--- config.mk ---
export PLATFORM = ihp-sg13g2
export DESIGN_NAME = qout_fifo_capture_flat
export DESIGN_NICKNAME = d
export VERILOG_FILES = /design/src/rtl/qout_pkg.sv /design/src/rtl/qout_fifo_capture_if.sv /design/src/rtl/qout_sync_fifo.sv /design/src/rtl/qout_fifo_capture.sv /design/src/flat_wrapper.sv
export SDC_FILE = /design/constraint.sdc
export NUM_CORES = 1
export LEC_CHECK = 0
export BUFFER_PORTS_ARGS = -buffer_cell sg13g2_buf_2
export CAP_MARGIN = 20
export CORE_ASPECT_RATIO = 0.7
export CORE_UTILIZATION = 45
export CTS_CLUSTER_SIZE = 8
export DETAILED_ROUTE_END_ITERATION = 16
export PLACE_DENSITY_LB_ADDON = 0.2
export SYNTH_ARGS = -nofsm -noshare
export SYNTH_HDL_FRONTEND = slang
export SYNTH_SLANG_ARGS = --single-unit
export TNS_END_PERCENT = 50
--- constraint.sdc ---
create_clock -name clk -period 1.9 [get_ports clk]
set_input_delay 0.095 -clock clk [delete_from_list [all_inputs] [get_ports clk]]
set_output_delay 0.095 -clock clk [all_outputs]
set_load 0.02 [all_outputs]
--- src/rtl/qout_pkg.sv ---
// Shared types and defaults for the conversion-result capture FIFO.
package qout_pkg;

    typedef enum logic [0:0] {
        IDLE  = 1'b0,
        ARMED = 1'b1
    } qout_state_t;

    localparam int QOUT_W_DEFAULT = 6;

endpackage

--- src/rtl/qout_fifo_capture_if.sv ---
// Capture/readout bundle between the converter core, the capture block and the readout logic.
interface qout_fifo_capture_if #(
    parameter int W     = 6,
    parameter int DEPTH = 4
);
    localparam int LW = $clog2(DEPTH) + 1;

    logic          sample;
    logic          rs;
    logic [W-1:0]  r;
    logic          clear;
    logic [W-1:0]  q;
    logic          q_valid;
    logic          q_ready;
    logic [LW-1:0] level;
    logic          armed;
    logic          overflow;
    logic          stray;

    // Driver side: converter core plus readout consumer.
    modport master (
        output sample, rs, r, clear, q_ready,
        input  q, q_valid, level, armed, overflow, stray
    );

    // Capture block side.
    modport slave (
        input  sample, rs, r, clear, q_ready,
        output q, q_valid, level, armed, overflow, stray
    );
endinterface

--- src/rtl/qout_sync_fifo.sv ---
// Show-ahead synchronous FIFO. Pointers carry one extra MSB so full and empty differ.
module qout_sync_fifo #(
    parameter int W     = 6,
    parameter int DEPTH = 4
) (
    input  logic                     clk,
    input  logic                     rst,
    input  logic                     clear_i,
    input  logic                     push_i,
    input  logic [W-1:0]             data_i,
    input  logic                     pop_i,
    output logic [W-1:0]             q_o,
    output logic [$clog2(DEPTH):0]   level_o,
    output logic                     full_o,
    output logic                     empty_o
);
    localparam int AW = $clog2(DEPTH);

    logic [W-1:0] mem_q [DEPTH];
    logic [AW:0]  wptr_q, wptr_d;
    logic [AW:0]  rptr_q, rptr_d;
    logic         do_push, do_pop;

    assign level_o = wptr_q - rptr_q;
    assign empty_o = (wptr_q == rptr_q);
    assign full_o  = (level_o == (AW+1)'(DEPTH));

    // Popping an empty FIFO does nothing; a full FIFO takes a push only alongside a pop.
    assign do_pop  = pop_i & ~empty_o & ~clear_i;
    assign do_push = push_i & (~full_o | do_pop) & ~clear_i;

    assign q_o = empty_o ? '0 : mem_q[rptr_q[AW-1:0]];

    // Pointer next state; clear snaps both pointers back to zero.
    always_comb begin
        wptr_d = wptr_q;
        rptr_d = rptr_q;
        if (clear_i) begin
            wptr_d = '0;
            rptr_d = '0;
        end else begin
            if (do_push) wptr_d = wptr_q + 1'b1;
            if (do_pop)  rptr_d = rptr_q + 1'b1;
        end
    end

    // Pointer registers.
    always_ff @(posedge clk or negedge rst) begin
        if (!rst) begin
            wptr_q <= '0;
            rptr_q <= '0;
        end else begin
            wptr_q <= wptr_d;
            rptr_q <= rptr_d;
        end
    end

    // Storage needs no reset: the head is gated to zero while empty.
    always_ff @(posedge clk) begin
        if (do_push) mem_q[wptr_q[AW-1:0]] <= data_i;
    end
endmodule

--- src/rtl/qout_fifo_capture.sv ---
// Arm-then-strobe capture of conversion results into a small readout FIFO.
module qout_fifo_capture
    import qout_pkg::*;
#(
    parameter int           W        = QOUT_W_DEFAULT,
    parameter int           DEPTH    = 4,
    parameter logic [W-1:0] INV_MASK = {{(W-1){1'b0}}, 1'b1}
) (
    input  logic                clk,
    input  logic                rst,
    qout_fifo_capture_if.slave  bus
);
    localparam logic [0:0] S_IDLE  = IDLE;
    localparam logic [0:0] S_ARMED = ARMED;

    logic [0:0] state_q, state_d;
    logic       overflow_q, overflow_d;
    logic       stray_q, stray_d;
    logic       push_req, pop_req, drop, stray_ev, full, empty;

    // sample beats rs in the same cycle, so rs only counts without sample.
    assign push_req = bus.rs & ~bus.sample & (state_q == S_ARMED);
    assign stray_ev = bus.rs & ~bus.sample & (state_q == S_IDLE);
    assign pop_req  = bus.q_valid & bus.q_ready;
    assign drop     = push_req & full & ~pop_req;

    // Arm FSM: sample (re)arms, an accepted strobe disarms.
    always_comb begin
        state_d = state_q;
        if (bus.sample)    state_d = S_ARMED;
        else if (push_req) state_d = S_IDLE;
    end

    // Sticky error flags; clear wins over any new event.
    always_comb begin
        overflow_d = overflow_q;
        stray_d    = stray_q;
        if (bus.clear) begin
            overflow_d = 1'b0;
            stray_d    = 1'b0;
        end else begin
            if (drop)     overflow_d = 1'b1;
            if (stray_ev) stray_d    = 1'b1;
        end
    end

    // State and flag registers.
    always_ff @(posedge clk or negedge rst) begin
        if (!rst) begin
            state_q    <= S_IDLE;
            overflow_q <= 1'b0;
            stray_q    <= 1'b0;
        end else begin
            state_q    <= state_d;
            overflow_q <= overflow_d;
            stray_q    <= stray_d;
        end
    end

    qout_sync_fifo #(.W(W), .DEPTH(DEPTH)) u_fifo (
        .clk     (clk),
        .rst     (rst),
        .clear_i (bus.clear),
        .push_i  (push_req),
        .data_i  (bus.r ^ INV_MASK),
        .pop_i   (pop_req),
        .q_o     (bus.q),
        .level_o (bus.level),
        .full_o  (full),
        .empty_o (empty)
    );

    assign bus.q_valid  = ~empty;
    assign bus.armed    = (state_q == S_ARMED);
    assign bus.overflow = overflow_q;
    assign bus.stray    = stray_q;
endmodule
--- src/flat_wrapper.sv ---
// flat-port wrapper written by rule: the top's interface ports become plain ports
module qout_fifo_capture_flat import qout_pkg::*;
#(
    parameter int           W        = QOUT_W_DEFAULT,
    parameter int           DEPTH    = 4,
    parameter logic [W-1:0] INV_MASK = {{(W-1){1'b0}}, 1'b1}
)
  (clk, rst, bus_sample, bus_rs, bus_r, bus_clear, bus_q_ready, bus_q, bus_q_valid, bus_level, bus_armed, bus_overflow, bus_stray);
  qout_fifo_capture_if #(.W(W), .DEPTH(DEPTH)) bus_i ();
  input  logic clk;
  input  logic rst;
  input wire logic [$bits(bus_i.sample)-1:0] bus_sample;
  input wire logic [$bits(bus_i.rs)-1:0] bus_rs;
  input wire logic [$bits(bus_i.r)-1:0] bus_r;
  input wire logic [$bits(bus_i.clear)-1:0] bus_clear;
  input wire logic [$bits(bus_i.q_ready)-1:0] bus_q_ready;
  output wire logic [$bits(bus_i.q)-1:0] bus_q;
  output wire logic [$bits(bus_i.q_valid)-1:0] bus_q_valid;
  output wire logic [$bits(bus_i.level)-1:0] bus_level;
  output wire logic [$bits(bus_i.armed)-1:0] bus_armed;
  output wire logic [$bits(bus_i.overflow)-1:0] bus_overflow;
  output wire logic [$bits(bus_i.stray)-1:0] bus_stray;
  assign bus_i.sample = bus_sample;
  assign bus_i.rs = bus_rs;
  assign bus_i.r = bus_r;
  assign bus_i.clear = bus_clear;
  assign bus_i.q_ready = bus_q_ready;
  assign bus_q = bus_i.q;
  assign bus_q_valid = bus_i.q_valid;
  assign bus_level = bus_i.level;
  assign bus_armed = bus_i.armed;
  assign bus_overflow = bus_i.overflow;
  assign bus_stray = bus_i.stray;
  qout_fifo_capture #(.W(W), .DEPTH(DEPTH), .INV_MASK(INV_MASK)) u_core (.clk(clk), .rst(rst), .bus(bus_i));
endmodule
--- ihp-sg13g2_excerpts/config.mk ---
# Excerpt of ihp-sg13g2/config.mk
# The design's config.mk overrides what is set with ?=.
export DONT_USE_CELLS += \
sg13g2_lgcp_1 \
sg13g2_sighold \
sg13g2_slgcp_1 \
sg13g2_dfrbp_2
export IO_PLACER_V ?= Metal2
export IO_PLACER_H ?= Metal3
export MIN_ROUTING_LAYER    ?= Metal2
export MAX_ROUTING_LAYER    ?= Metal5
--- ihp-sg13g2_excerpts/tech.lef ---
# Excerpt of ihp-sg13g2/lef/sg13g2_tech.lef
LAYER Metal2
  TYPE ROUTING ;
  DIRECTION VERTICAL ;
  PITCH 0.48 ;
  WIDTH 0.20 ;
END Metal2
LAYER Metal3
  TYPE ROUTING ;
  DIRECTION HORIZONTAL ;
  PITCH 0.42 ;
  WIDTH 0.20 ;
END Metal3
LAYER Metal4
  TYPE ROUTING ;
  DIRECTION VERTICAL ;
  PITCH 0.48 ;
  WIDTH 0.20 ;
END Metal4
LAYER Metal5
  TYPE ROUTING ;
  DIRECTION HORIZONTAL ;
  PITCH 0.42 ;
  WIDTH 0.20 ;
END Metal5
# Excerpt of ihp-sg13g2/lef/sg13g2_stdcell.lef
SITE CoreSite
  CLASS CORE ;
  SIZE 0.48 BY 3.78 ;
END CoreSite
--- ihp-sg13g2_excerpts/setRC.tcl ---
# Excerpt of ihp-sg13g2/setRC.tcl
# Resistance in kohm and capacitance in pF, per um of wire. Final timing uses extracted values instead.
set_layer_rc -layer Metal2 -resistance 2.53519E-03 -capacitance 1.69121E-04
set_layer_rc -layer Metal3 -resistance 1.54329E-03 -capacitance 1.82832E-04
set_layer_rc -layer Metal4 -resistance 6.31424E-04 -capacitance 1.66454E-04
set_layer_rc -layer Metal5 -resistance 6.84051E-04 -capacitance 8.57431E-05
set_wire_rc -signal -resistance 2.07259E-03 -capacitance 1.73072E-04
set_wire_rc -clock -resistance 2.48603E-03 -capacitance 1.44812E-04
--- ihp-sg13g2_excerpts/cells.lib ---
/* An excerpt, not the whole library; the values are those that the flow read. It holds, for a
   selection of cell families, the type with the most instances after synthesis (run 1). It also
   covers part of the worst setup path after synthesis (run 1). Some of that path's arcs have their
   delay table, with only the index points near the path's slews and loads. Where several tables fit
   an arc's edges, the slowest sets its delay; tables that set no delay on this path are left out.
   Further tables are examples, with their first few index points only. Everything else is left out.
   */
/* ihp-sg13g2/lib/sg13g2_stdcell_typ_1p20V_25C.lib */
library (sg13g2_stdcell_typ_1p20V_25C) {
  delay_model : table_lookup;
  capacitive_load_unit (1,pf);
  leakage_power_unit : "1pW";
  time_unit : "1ns";
  voltage_unit : "1V";
  nom_temperature : 25;
  nom_voltage : 1.2;
  operating_conditions (sg13g2_stdcell_typ_1p20V_25C) {
    process : 1;
    temperature : 25;
    voltage : 1.2;
  }
  lu_table_template (TIMING_DELAY_7x7ds1) {
    variable_1 : input_net_transition;
    variable_2 : total_output_net_capacitance;
  }
  power_lut_template (passive_POWER_7x1ds1) {
    variable_1 : input_transition_time;
  }
  cell (sg13g2_a21oi_1) {
    area : 9.072;
    cell_leakage_power : 114.477;
    pin (Y) {
      direction : "output";
      function : "!((A1*A2)+B1)";
    }
    pin (A1) {
      direction : "input";
      capacitance : 0.00301392;
    }
    pin (A2) {
      direction : "input";
      capacitance : 0.00304949;
    }
    pin (B1) {
      direction : "input";
      capacitance : 0.00287829;
    }
  }
  cell (sg13g2_buf_8) {
    area : 23.5872;
    pin (X) {
      direction : "output";
      function : "A";
      timing () {
        related_pin : "A";
        timing_sense : positive_unate;
        timing_type : combinational;
        cell_rise (TIMING_DELAY_7x7ds1) {
          index_1 ("0.0186, 0.0966");
          index_2 ("0.001, 0.1872, 0.312");
          values ( \
            "0.0558704, 0.128711, 0.172578", \
            "0.0936785, 0.167695, 0.211413" \
          );
        }
      }
    }
    pin (A) {
      direction : "input";
      capacitance : 0.00856578;
    }
  }
  cell (sg13g2_dfrbpq_1) {
    area : 48.9888;
    cell_leakage_power : 510.516;
    pin (Q) {
      direction : "output";
      function : "IQ";
      timing () {
        related_pin : "CLK";
        timing_sense : non_unate;
        timing_type : rising_edge;
        cell_rise (TIMING_DELAY_7x7ds1) {
          index_1 ("0.0186, 0.0966");
          index_2 ("0.0234, 0.039");
          values ( \
            "0.221556, 0.264872", \
            "0.259702, 0.303134" \
          );
        }
      }
    }
    pin (CLK) {
      direction : "input";
      capacitance : 0.00276968;
      internal_power () {
        rise_power (passive_POWER_7x1ds1) {
          index_1 ("0.0186, 0.0966, 0.174");
          values ( \
            "0.0110468, 0.0106605, 0.0106869" \
          );
        }
      }
    }
    pin (D) {
      direction : "input";
      capacitance : 0.00141962;
    }
    pin (RESET_B) {
      direction : "input";
      capacitance : 0.00508666;
    }
    ff (IQ,IQN) {
      clear : "RESET_B'";
      clocked_on : "CLK";
      next_state : "D";
    }
  }
  cell (sg13g2_inv_1) {
    area : 5.4432;
    cell_leakage_power : 63.0032;
    pin (Y) {
      direction : "output";
      function : "!(A)";
    }
    pin (A) {
      direction : "input";
      capacitance : 0.00286745;
    }
  }
  cell (sg13g2_mux2_1) {
    area : 18.144;
    cell_leakage_power : 246.339;
    pin (X) {
      direction : "output";
      function : "(!S*A0)+(S*A1)";
      timing () {
        related_pin : "S";
        timing_sense : negative_unate;
        timing_type : combinational;
        when : "(A0 * !A1)";
        cell_fall (TIMING_DELAY_7x7ds1) {
          index_1 ("0.0186, 0.0966");
          index_2 ("0.001, 0.0234");
          values ( \
            "0.138607, 0.204684", \
            "0.171992, 0.237997" \
          );
        }
      }
    }
    pin (A0) {
      direction : "input";
      capacitance : 0.00278055;
    }
    pin (A1) {
      direction : "input";
      capacitance : 0.00288461;
    }
    pin (S) {
      direction : "input";
      capacitance : 0.00505031;
    }
  }
  cell (sg13g2_nand3b_1) {
    area : 12.7008;
    pin (Y) {
      direction : "output";
      function : "!(!A_N*B*C)";
      timing () {
        related_pin : "A_N";
        timing_sense : positive_unate;
        timing_type : combinational;
        cell_rise (TIMING_DELAY_7x7ds1) {
          index_1 ("0.0966, 0.174, 0.3294, 0.6408");
          index_2 ("0.001, 0.0234");
          values ( \
            "0.088347, 0.153572", \
            "0.109583, 0.17525", \
            "0.139806, 0.207043", \
            "0.180736, 0.252942" \
          );
        }
      }
    }
    pin (A_N) {
      direction : "input";
      capacitance : 0.00222256;
    }
    pin (B) {
      direction : "input";
      capacitance : 0.00297309;
    }
    pin (C) {
      direction : "input";
      capacitance : 0.00298984;
    }
  }
  cell (sg13g2_nor4_2) {
    area : 21.7728;
    pin (Y) {
      direction : "output";
      function : "!(A+B+C+D)";
      timing () {
        related_pin : "B";
        timing_sense : negative_unate;
        timing_type : combinational;
        cell_rise (TIMING_DELAY_7x7ds1) {
          index_1 ("0.174, 0.3294");
          index_2 ("0.001, 0.0468, 0.078");
          values ( \
            "0.148284, 0.429142, 0.614416", \
            "0.171035, 0.469407, 0.655678" \
          );
        }
      }
    }
    pin (A) {
      direction : "input";
      capacitance : 0.00575888;
    }
    pin (B) {
      direction : "input";
      capacitance : 0.00571716;
    }
    pin (C) {
      direction : "input";
      capacitance : 0.00567206;
    }
    pin (D) {
      direction : "input";
      capacitance : 0.00553397;
    }
  }
  cell (sg13g2_xor2_1) {
    area : 14.5152;
    pin (X) {
      direction : "output";
      function : "(A^B)";
      timing () {
        related_pin : "A";
        timing_sense : non_unate;
        timing_type : combinational;
        cell_fall (TIMING_DELAY_7x7ds1) {
          index_1 ("0.0966, 0.174");
          index_2 ("0.0234, 0.039");
          values ( \
            "0.176361, 0.240873", \
            "0.208669, 0.275815" \
          );
        }
      }
    }
    pin (A) {
      direction : "input";
      capacitance : 0.00574527;
    }
    pin (B) {
      direction : "input";
      capacitance : 0.00513561;
    }
  }
}
The excerpt's cells in the synthesized netlist (run 1) --
Cells by type:
- dfrbpq_1 | number 33, area 1616.6 um^2
- mux2_1 | number 25, area 453.6 um^2
- a21oi_1 | number 7, area 63.5 um^2
- inv_1 | number 7, area 38.1 um^2
- nand3b_1 | number 4, area 50.8 um^2
- xor2_1 | number 3, area 43.5 um^2
- buf_8 | number 1, area 23.6 um^2
- nor4_2 | number 1, area 21.8 um^2
- types not in the excerpt (18) | number 56, area 713.1 um^2
- total | number 137, area 3024.6 um^2

Cell delays on the worst setup path before layout (run 1) --
No wires, ideal clock.
Launch: kind reg2reg, clock arrival at the launching flip-flop 0.0000 ns
Arcs:
- dfrbpq_1 | arc CLK -> Q, edges rise -> rise, slew at the input 0.0000 ns, fanout 8, load capacitance 0.0261 pF, arc delay 0.2199 ns, output arrival 0.2199 ns
- xor2_1 | arc A -> X, edges rise -> fall, slew at the input 0.1139 ns, fanout 3, load capacitance 0.0288 pF, arc delay 0.2061 ns, output arrival 0.4260 ns
- nor4_2 | arc B -> Y, edges fall -> rise, slew at the input 0.1840 ns, fanout 6, load capacitance 0.0174 pF, arc delay 0.2506 ns, output arrival 0.6766 ns
- nand3b_1 | arc A_N -> Y, edges rise -> rise, slew at the input 0.2125 ns, fanout 1, load capacitance 0.0087 pF, arc delay 0.1398 ns, output arrival 0.8164 ns
- buf_8 | arc A -> X, edges rise -> rise, slew at the input 0.0668 ns, fanout 7, load capacitance 0.0339 pF, arc delay 0.0922 ns, output arrival 0.9086 ns
- mux2_1 | arc S -> X, edges rise -> fall, slew at the input 0.0323 ns, fanout 1, load capacitance 0.0014 pF, arc delay 0.1457 ns, output arrival 1.0544 ns
End of the path: arrival time 1.0544 ns, required time 1.7783 ns, slack 0.7239 ns

==> results of run 1 <==
## report_power, final
| part | internal [mW] | total [mW] | switching, mW |
|---|---|---|---|
| sequential | 1.03 | 1.05 | 0.0257 |
| clock | 0.184 | 0.358 | 0.173 |
| combinational | 0.108 | 0.197 | 0.0885 |
| total | 1.32 | 1.61 | 0.287 |
## Yosys cell counts (3+ instances only)
library cell	instances
nor3_1	4
xor2_1	3
buf_1	4
and2_1	6
or4_1	3
inv_1	7
xnor2_1	4
nand3b_1	4
dfrbpq_1	33
buf_2	3
mux2_1	25
nand2_1	3
o21ai_1	6
nor2_1	4
a21oi_1	7
mux4_1	6
nor2b_1	3
## per-stage QoR
stage,cells,hold WS (ns),power [mW],area (um^2),utilization [%]
after global placement,183,0.2536,1.257,3380,53.98
final,199,0.03603,1.607,3549,56.68
after global routing,199,0.009839,1.675,3549,56.68
after CTS,199,0.02415,1.620,3549,56.68
after detailed placement,183,0.2593,1.261,3380,53.98
after floorplan,160,0.1758,1.196,3192,-
## worst max-delay path: cells and delay by family (launching register included)
family / cells / cell delay [ns]
xor gates and xnor gates: 1 / 0.16
DFF: 1 / 0.27
buffers and inverters: 3 / 0.37
and+or+nand+nor: 2 / 0.43
## per-layer routing
layer | wire length (um) | global-route usage, %
Metal5 | 0 | 0
Metal4 | 43 | 0
Metal3 | 2310 | 9.295
Metal2 | 2559 | 12.85
## registers in the layout (all words and copies together), names as in the netlist
signal / cells
u_core.u_fifo.wptr_q: 3
u_core.bus.overflow: 1
u_core.u_fifo.rptr_q: 3
u_core.bus.armed: 1
u_core.u_fifo.mem_q: 24
u_core.bus.stray: 1
## cell type report
cell class | count | area share, %
multi-input cells | 87 | 35.94
tie cells | 24 | 4.908
inverters | 8 | 1.278
flip-flops and latches | 33 | 45.55
repair buffers | 31 | 7.566
clock inverters | 7 | 1.074
clock buffers | 9 | 3.681
## path summary, 6_finish.rpt
check	endpoint	slack, ns	depth (start not counted)
worst max-delay path	bus_q[2]	0.36	6
min in group clk	u_core.bus.armed	0.04	2
worst min register to register	u_core.bus.stray	0.29	2
worst max register to register	u_core.u_fifo.mem_q[1][4]	0.43	4
worst min-delay path	u_core.bus.armed	0.04	1
max in group asynchronous	u_core.u_fifo.rptr_q[1]	1.56	2
## cells by family after synthesis
family,after synthesis,share of synthesized area [%]
other,1,0.2400
and+or+nand+nor,36,12.36
xor gates and xnor gates,7,3.359
muxes,31,22.56
buffers and inverters,16,4.139
AOI/OAI and AO/OA,13,3.899
DFF,33,53.45
==> impl_results.md, run 1 <==
- Run status: complete, no violations
- Post-cts repair resize count: 0
- Dominant cells by area after synthesis: dfrbpq_1 53%, mux2_1 15%, mux4_1 7.6%
- Setup WS post-layout: approximately 0.36 ns
- Worst-case headroom to the max-slew limit: between 80% and 90%
- TritonRoute pass-1 iters: 4
- Max Buffers Root-to-Sink: 2
- Vias in the first global route: 1,221
- Worst flop-to-flop path startpoint: u_core.bus.armed
- Initial detailed-routing violation count: between 50 and 60
- Port-buffer cells: 24
- Final worst clock skew: 0.004309 ns
- Maximum single-stage delay on the critical path: 0.32 ns
- Final routed wirelength across all metal layers: 4913 um
- Portion of the clock cycle consumed by the worst path in the final layout: roughly four fifths
- Maximum operating frequency: 0.6475 GHz
- Routed via count divided by cell count: ~5.6
- Setup tns final: 0 ns
- Area delta synth->final: 17.34%
- Proportion of layout cells with a drive suffix above 1: 17.59%
- Full die area: 13,780 um^2
- # setup viols final: 0
- Area of the multi-input gates: around 1300 um^2
- Number of antenna violations at the first check in global routing: 0
- GRT overflow: 0
- Data arrival time at the worst-slack endpoint: between 1 and 1.5 ns
- Die width: about 130 um
- Area share of the leading cell type in the synthesized netlist: about 53%
- Final-layout fill cell count: roughly 330
- Maximum number of pins on one net before global-route repair: 9
- Post-synthesis area per instance: between 20 and 25 um^2
- Num rows: 17
- Dpl hpwl: approximately 3700 um
- Cts hold-fix bufs: 0
- Source-to-sink clock delay at the later pin of the worst-skew pair: ~0.22 ns
- Library cell with the largest summed area after synthesis: dfrbpq_1
- Final layout net count: roughly 210
- Critical-path cell with the highest stage delay: nor3_1
- Clock Sinks: 33
- Combined flip-flop and latch cell area: around 1600 um^2
- Synthesis Warnings: 1
- Average wire per standard cell: roughly 25 um
- Register clock-pin slew on the reported worst setup and hold paths: 0.04 ns
- Post-CTS setup-driven buffer insertion count: 0
- Launching instance or port of the critical path: u_core.u_fifo.wptr_q[0]
- Number of top-level pins: 25
- CTS Buf Count: 9
- Hold Vio Cnt, Final: 0
- Total number of H-tree levels: 3
- Chip height: about 100 um
- Critical path type: flip-flop to primary output
- Vias: 1,115
- Global-route usage over all layers: around 5.4%
- Setup crit start kind: flip-flop
- Cell breakdown of the critical path: xor2_1, nor3_1, inv_2, buf_1, and2_1, buf_2
- Unrepaired setup endpoints after global routing: no
- CTS tree: done
- Antenna violation net count after detailed routing: 0
- Commonest non-fill, non-tap cell in the layout: dfrbpq_1
- Standby leakage power: ~190 nW
- Maximum vdd drop: 0.001806 V
- Post-Synthesis Cell Area: between 3000 and 4000 um^2
- Synthesized flop and latch total: 33
- Transition time of the tightest slew-check pin: between 0.4 and 0.5 ns
- Number of instances in the synthesized netlist: ~140
- Final routed DRC violation total: 0
- Share of the yosys chip area belonging to registers: 53.45%
- Worst Setup End Kind: primary output
- Core Region: around 6300 um^2
- Clock root cell: buf_4
- Class of the tightest hold or removal check: input port to asynchronous set/reset pin
- Global-route wire length before repair: ~8000 um
- Predominant post-synthesis flop cell: dfrbpq_1
- Time the worst path needs with I/O delays and setup: ~1.5 ns
- Commonest cells after routing, fill and taps aside: 33 x dfrbpq_1, 25 x mux2_1, 24 x buf_2, 24 x tiehi, 14 x inv_1
- Final-report max-slew violation count: 0
- Initial cell density of the core: 48.30%
- Post-Place Setup Slack: 0.4379 ns
- Inserted tap cell count: 0
- WP data required: 1.80 ns
- Gpl congestion: around 0.47
- Maximum net fanout on the critical path: 8
- Antenna cell count: 0
- Power per cell area: 452.8 nW/um^2
- Number of distinct library cells after synthesis: 26
- Count of max-cap constraint violations: 0
- Number of max-fanout violations in the final report: 0
No activity file was read; power rests on OpenSTA's default activity.
==> run 2: changes to the inputs <==
- clock period: 1.9 -> 1.48 ns (I/O delays scaled with it)
==> impl_results.md, run 2 (synthesized netlist as in run 1, its figures left out) <==
- Global-route usage over all layers: 5.656% (+0.22 points)
- Register clock-pin slew on the reported worst setup and hold paths: 0.04 ns (about the same)
- Number of antenna violations at the first check in global routing: 0 (unchanged)
- Vias: 1,176 (+5.5%)
- Total number of H-tree levels: 3 (unchanged)
- CTS tree: done
- Full die area: 13,780 um^2 (unchanged)
- Proportion of layout cells with a drive suffix above 1: 19.02% (+1.4 points)
- Antenna violation net count after detailed routing: 0 (unchanged)
- Internal power: 1.699 mW (+29%)
- Antenna cell count: 0 (unchanged)
- Unrepaired setup endpoints after global routing: no
- Inserted tap cell count: 0 (unchanged)
- Chip height: 103.6 um (unchanged)
- Critical path type: flip-flop to primary output
- Number of top-level pins: 25 (unchanged)
- Num rows: 17 (unchanged)
- # setup viols final: 0 (unchanged)
- Portion of total power attributed to sequential cells: 65.3% (-0.2 points)
- Final routed DRC violation total: 0 (unchanged)
- Run status: complete, no violations
- Core Region: 6261 um^2 (unchanged)
- Maximum net fanout on the critical path: 7 (-1)
- Number of max-fanout violations in the final report: 0 (unchanged)
- Dpl hpwl: 3881 um (+4.7%)
- Power per cell area: 571.7 nW/um^2 (+26%)
- Portion of the clock cycle consumed by the worst path in the final layout: approximately 91%
- Final worst clock skew: 0.003328 ns (-0.0009817 ns)
- Class of the tightest hold or removal check: input port to flip-flop
- Maximum operating frequency: about 0.74 GHz
- GRT overflow: 0 (unchanged)
- Transition time of the tightest slew-check pin: 0.5276 ns (+0.04423 ns)
- Routed via count divided by cell count: 5.737 (+2.4%)
- Final-report max-slew violation count: 0 (unchanged)
- Commonest non-fill, non-tap cell in the layout: dfrbpq_1
- Source-to-sink clock delay at the later pin of the worst-skew pair: 0.22 ns (about the same)
- Flip-flop count of the largest register, all copies and words added: 24 (unchanged)
- Final-layout fill cell count: 332 (+0.91%)
- CTS Buf Count: 9 (unchanged)
- Global-route wire length before repair: 8539 um (+6.4%)
- TritonRoute pass-1 iters: 4 (unchanged)
- Area of the multi-input gates: 1276 um^2 (unchanged)
- Combined flip-flop and latch cell area: 1618 um^2 (+0.11%)
- Time the worst path needs with I/O delays and setup: 1.346 ns
- Gpl congestion: 0.4665 (-0.28%)
- Combinational share of power: 12.7% (+0.5 points)
- Clock root cell: buf_4
- Worst Hold Slack: 0.02090 ns (-0.01513 ns)
- Final routed wirelength across all metal layers: 5212 um (+6.1%)
- Final layout net count: 212 (+2.9%)
- Vias in the first global route: 1,336 (+9.4%)
- Net switching power: 0.3673 mW (+28%)
- Setup tns final: 0 ns (unchanged)
- Count of max-cap constraint violations: 0 (unchanged)
- Hold Vio Cnt, Final: 0 (unchanged)
- Maximum vdd drop: 0.006499 V (+260%)
- Standby leakage power: 183.3 nW (-2.2%)
- Average wire per standard cell: 25.42 um (+3.0%)
- Initial detailed-routing violation count: 62 (+6.9%)
- Initial cell density of the core: 48.30% (unchanged)
- Port-buffer cells: 24 (unchanged)
- Clock Sinks: 33 (unchanged)
- Area delta synth->final: 19.50%
- Die width: 133.0 um (unchanged)
- Switching share of power: 17.78% (-0.095 points)
- Max Buffers Root-to-Sink: 2 (unchanged)
- Data arrival time at the worst-slack endpoint: 1.27 ns (-0.18 ns)
- Maximum number of pins on one net before global-route repair: 9 (unchanged)
- Commonest cells after routing, fill and taps aside: 32 x dfrbpq_1, 26 x buf_2, 25 x mux2_1, 24 x tiehi, 14 x inv_1
- WP data required: 1.41 ns (-0.39 ns)
- Worst-case headroom to the max-slew limit: 78.96% (-1.8 points)
- Setup crit start kind: flip-flop
- Worst Setup End Kind: primary output
- Portion of total power attributed to the clock network: 22.0% (-0.3 points)
run 2: changes by cell type in the layout (fill, tap and decap cells not counted), sizes merged:
cell | before | now
buf | 40 | 45
dlygate4sd3 | 0 | 1
run 2: layout make-up:
type,count,area share (%)
Tie cell,24,4.819
Inverter,8,1.255
Clock inverter,7,1.054
Multi-Input combinational cell,87,35.29
Sequential cell,33,44.78
Timing Repair Buffer,37,9.187
Clock buffer,9,3.614
run 2: critical path, stage by stage (launching register included):
cell      delay [ns]
dfrbpq_1        0.28
xor2_1          0.15
nor3_1          0.18
inv_2           0.10
buf_1           0.15
and2_1          0.10
buf_2           0.09
run 2: path summary, 6_finish.rpt:
path | start | end | slack, ns | cells after the start
worst max-delay path | u_core.u_fifo.wptr_q[1] | bus_q[0] | 0.13 | 6
worst min-delay path | bus_clear | u_core.u_fifo.rptr_q[0] | 0.02 | 2
worst max register to register | u_core.u_fifo.rptr_q[0] | u_core.u_fifo.mem_q[3][0] | 0.20 | 4
worst min register to register | u_core.bus.stray | u_core.bus.stray | 0.29 | 2
max in group asynchronous | rst | u_core.bus.overflow | 0.80 | 3
min in group asynchronous | rst | u_core.bus.armed | 0.38 | 2
run 2: stage by stage:
step | cells | utilization, % | worst slack [ns] | instance area [um^2] | power, mW
detailed placement | 187 | 54.48 | 0.1301 | 3411 | 1.623
finish | 205 | 57.72 | 0.1337 | 3614 | 2.066
global route | 205 | 57.72 | 0.04334 | 3614 | 2.154
global placement | 187 | 54.48 | 0.1453 | 3411 | 1.616
floorplan | 160 | - | 0.3039 | 3192 | 1.536
CTS | 203 | 57.17 | 0.1007 | 3580 | 2.082
run 2: what timing repair did:
item                       CTS  global route
hold buffers                 0             1
setup endpoints to repair    0             6
resized for setup            0             2
setup buffers                0             1
hold endpoints to repair     0             1
run 2: metal layers:
| layer | wire, um | global-route usage (%) |
|---|---|---|
| Metal5 | 0 | 0 |
| Metal4 | 115 | 0.1718 |
| Metal3 | 2369 | 9.243 |
| Metal2 | 2727 | 13.78 |
run 2: power by group through the flow:
stage | logic (mW) | registers (mW) | clock network (mW)
finish | 0.262 | 1.35 | 0.455
global route | 0.289 | 1.36 | 0.509
CTS | 0.262 | 1.35 | 0.470
detailed placement | 0.259 | 1.36 | 0
global placement | 0.255 | 1.36 | 0
floorplan | 0.179 | 1.36 | 0
==> run 3: changes to the inputs <==
- GPL_ROUTABILITY_DRIVEN: not set -> 1
- SETUP_SLACK_MARGIN: not set -> 0.2
==> impl_results.md, run 3 (synthesized netlist as in run 1, its figures left out) <==
- Run status: complete, no violations
- Worst Reg2Reg Path Length in Cells: 4 (unchanged)
- Number of max-fanout violations in the final report: 0 (unchanged)
- Standby leakage power: 180.4 nW (-1.6%)
- Clock root cell: buf_4
- Initial cell density of the core: 48.30% (unchanged)
- Data arrival time at the worst-slack endpoint: 1.18 ns (-0.09 ns)
- Crit path capture: bus_level[2]
- Final routed DRC violation total: 0 (unchanged)
- Maximum number of pins on one net before global-route repair: 9 (unchanged)
- Number of cells in the finished layout apart from fillers: 208 (+1.5%)
- Full die area: 13,780 um^2 (unchanged)
- CP top delay family: buffers and inverters
- Inserted tap cell count: 0 (unchanged)
- Launching instance or port of the critical path: u_core.u_fifo.rptr_q[0]
- Vias in the first global route: 1,348 (+0.90%)
- Post-Place Setup Slack: 0.1301 ns (unchanged)
- Total Power Consumption: 2.075 mW (+0.41%)
- Critical path type: flip-flop to primary output
- Final routed wirelength across all metal layers: 5207 um (about the same)
- Max Buffers Root-to-Sink: 2 (unchanged)
- Proportion of layout cells with a drive suffix above 1: 21.63% (+2.6 points)
- Critical-path cell with the highest stage delay: dfrbpq_1
- Total number of H-tree levels: 3 (unchanged)
- Post-Route Utilization: 58.53% (+0.81 points)
- Global-route usage over all layers: 5.708% (+0.052 points)
- TritonRoute pass-1 iters: 4 (unchanged)
- Placed Instances: 187 (unchanged)
- Vias: 1,213 (+3.1%)
- Combined flip-flop and latch cell area: 1620 um^2 (+0.11%)
- Setup WS post-layout: 0.2212 ns (+0.08750 ns)
- CTS tree: done
- Antenna cell count: 0 (unchanged)
- Maximum single-stage delay on the critical path: 0.23 ns (-0.05 ns)
- # setup viols final: 0 (unchanged)
- Setup crit start kind: flip-flop
- Chip height: 103.6 um (unchanged)
- Time the worst path needs with I/O delays and setup: 1.259 ns (-0.08750 ns)
- Dpl hpwl: 3881 um (unchanged)
- Antenna violation net count after detailed routing: 0 (unchanged)
- Count of max-cap constraint violations: 0 (unchanged)
- Initial detailed-routing violation count: 79 (+27%)
- Maximum net fanout on the critical path: 7 (unchanged)
- Maximum vdd drop: 0.006507 V (+0.13%)
- Setup tns final: 0 ns (unchanged)
- Hold Vio Cnt, Final: 0 (unchanged)
- Worst Setup End Kind: primary output
- Register clock-pin slew on the reported worst setup and hold paths: 0.04 ns (about the same)
- Unrepaired setup endpoints after global routing: yes
- Clock Sinks: 33 (unchanged)
- Core Region: 6261 um^2 (unchanged)
- Worst flop-to-flop path startpoint: u_core.u_fifo.wptr_q[2]
- Final-report max-slew violation count: 0 (unchanged)
- Port-buffer cells: 24 (unchanged)
- Routed via count divided by cell count: 5.832 (+1.7%)
- Reg-to-reg critical path endpoint: u_core.u_fifo.mem_q[3][0]
- Final layout net count: 215 (+1.4%)
- Area of the multi-input gates: 1286 um^2 (+0.85%)
- Gpl congestion: 0.4665 (unchanged)
- Flip-flop count of the largest register, all copies and words added: 24 (unchanged)
- Critical path buffers and inverters: 2 (-1)
- Worst reg-to-reg setup slack: 0.27 ns (+0.07 ns)
- Average wire per standard cell: 25.03 um (-1.5%)
- Die width: 133.0 um (unchanged)
- Source-to-sink clock delay at the later pin of the worst-skew pair: 0.22 ns (about the same)
- Crit-path most repeated cell: buf_2
- WP data required: 1.41 ns (about the same)
- Class of the tightest hold or removal check: input port to flip-flop
- Worst-case headroom to the max-slew limit: 90.36% (+11 points)
- Area delta synth->final: 21.18%
- Cell breakdown of the critical path: buf_2, nor2b_2, nand2_1, a21oi_1, xnor2_1, buf_2
- Final worst clock skew: 0.004938 ns (+0.001610 ns)
- Transition time of the tightest slew-check pin: 0.2416 ns (-0.2860 ns)
- Number of antenna violations at the first check in global routing: 0 (unchanged)
- Commonest non-fill, non-tap cell in the layout: dfrbpq_1
- Power per cell area: 566.0 nW/um^2 (-0.99%)
- Final-layout fill cell count: 333 (+0.30%)
- Maximum operating frequency: 0.7944 GHz (+7.0%)
- GRT overflow: 0 (unchanged)
- CTS Buf Count: 9 (unchanged)
- Portion of the clock cycle consumed by the worst path in the final layout: 85.05% (-5.9 points)
- Global-route wire length before repair: 8625 um (+1.0%)
- Number of top-level pins: 25 (unchanged)
- Num rows: 17 (unchanged)
- Logic depth of the worst path, buffers included: 6 (unchanged)
- Commonest cells after routing, fill and taps aside: 31 x dfrbpq_1, 27 x buf_2, 25 x mux2_1, 24 x tiehi, 14 x inv_1
run 3: cell types whose count changed in the layout (fill, tap and decap cells not counted), sizes merged:
cell / previous run / this run
buf: 45 / 48
run 3: worst register-to-register path: cells and delay by family (launching register included):
kind	cells	stage delay, ns
simple gates	2	0.44
xor+xnor	1	0.20
mux	1	0.22
flops	1	0.23
run 3: layout make-up:
class                      count  share of cell area, %
clock inverter                 7                  1.040
tie                           24                  4.752
timing repair buffer          40                  10.10
sequential                    33                  44.21
clock buffer                   9                  3.564
inverter                       8                  1.238
multi-input combinational     87                  35.10
run 3: routing by layer:
| metal | global-route usage (%) | vias up | wire length, um |
|---|---|---|---|
| Metal5 | 0 | - | 0 |
| Metal4 | 0.1031 | 0 | 95 |
| Metal3 | 9.373 | 28 | 2381 |
| Metal2 | 13.92 | 556 | 2729 |
| Metal1 | - | 629 | - |
run 3: worst min path at each step:
stage           start  cells past startpoint                to
2_1_floorplan  bus_rs                      1  u_core.bus.armed
3_3_place_gp   bus_rs                      2  u_core.bus.armed
3_5_place_dp      rst                      1  u_core.bus.armed
4_1_cts           rst                      1  u_core.bus.armed
5_1_grt        bus_rs                      2  u_core.bus.armed
6_report       bus_rs                      2  u_core.bus.armed
run 3: timing repair:
item | CTS | global route
endpoints found under the setup margin | 25 | 13
hold endpoints to repair | 0 | 1
setup buffers | 3 | 1
hold buffers | 0 | 1
pin swaps | 0 | 1
gates resized for setup | 6 | 0
run 3: through the flow:
step	cell area, um^2	hold WS [ns]
after floorplan	3192	0.1548
after global placement	3411	0.2341
after detailed placement	3411	0.2403
after CTS	3634	0.005993
after global routing	3665	0.01007
final	3665	0.02035
run 3: report_power, final:
part           switching (mW)  internal [mW]  total, mW
clock                   0.222          0.237      0.459
combinational           0.120          0.146      0.266
sequential             0.0303           1.32       1.35
total                   0.372           1.70       2.07
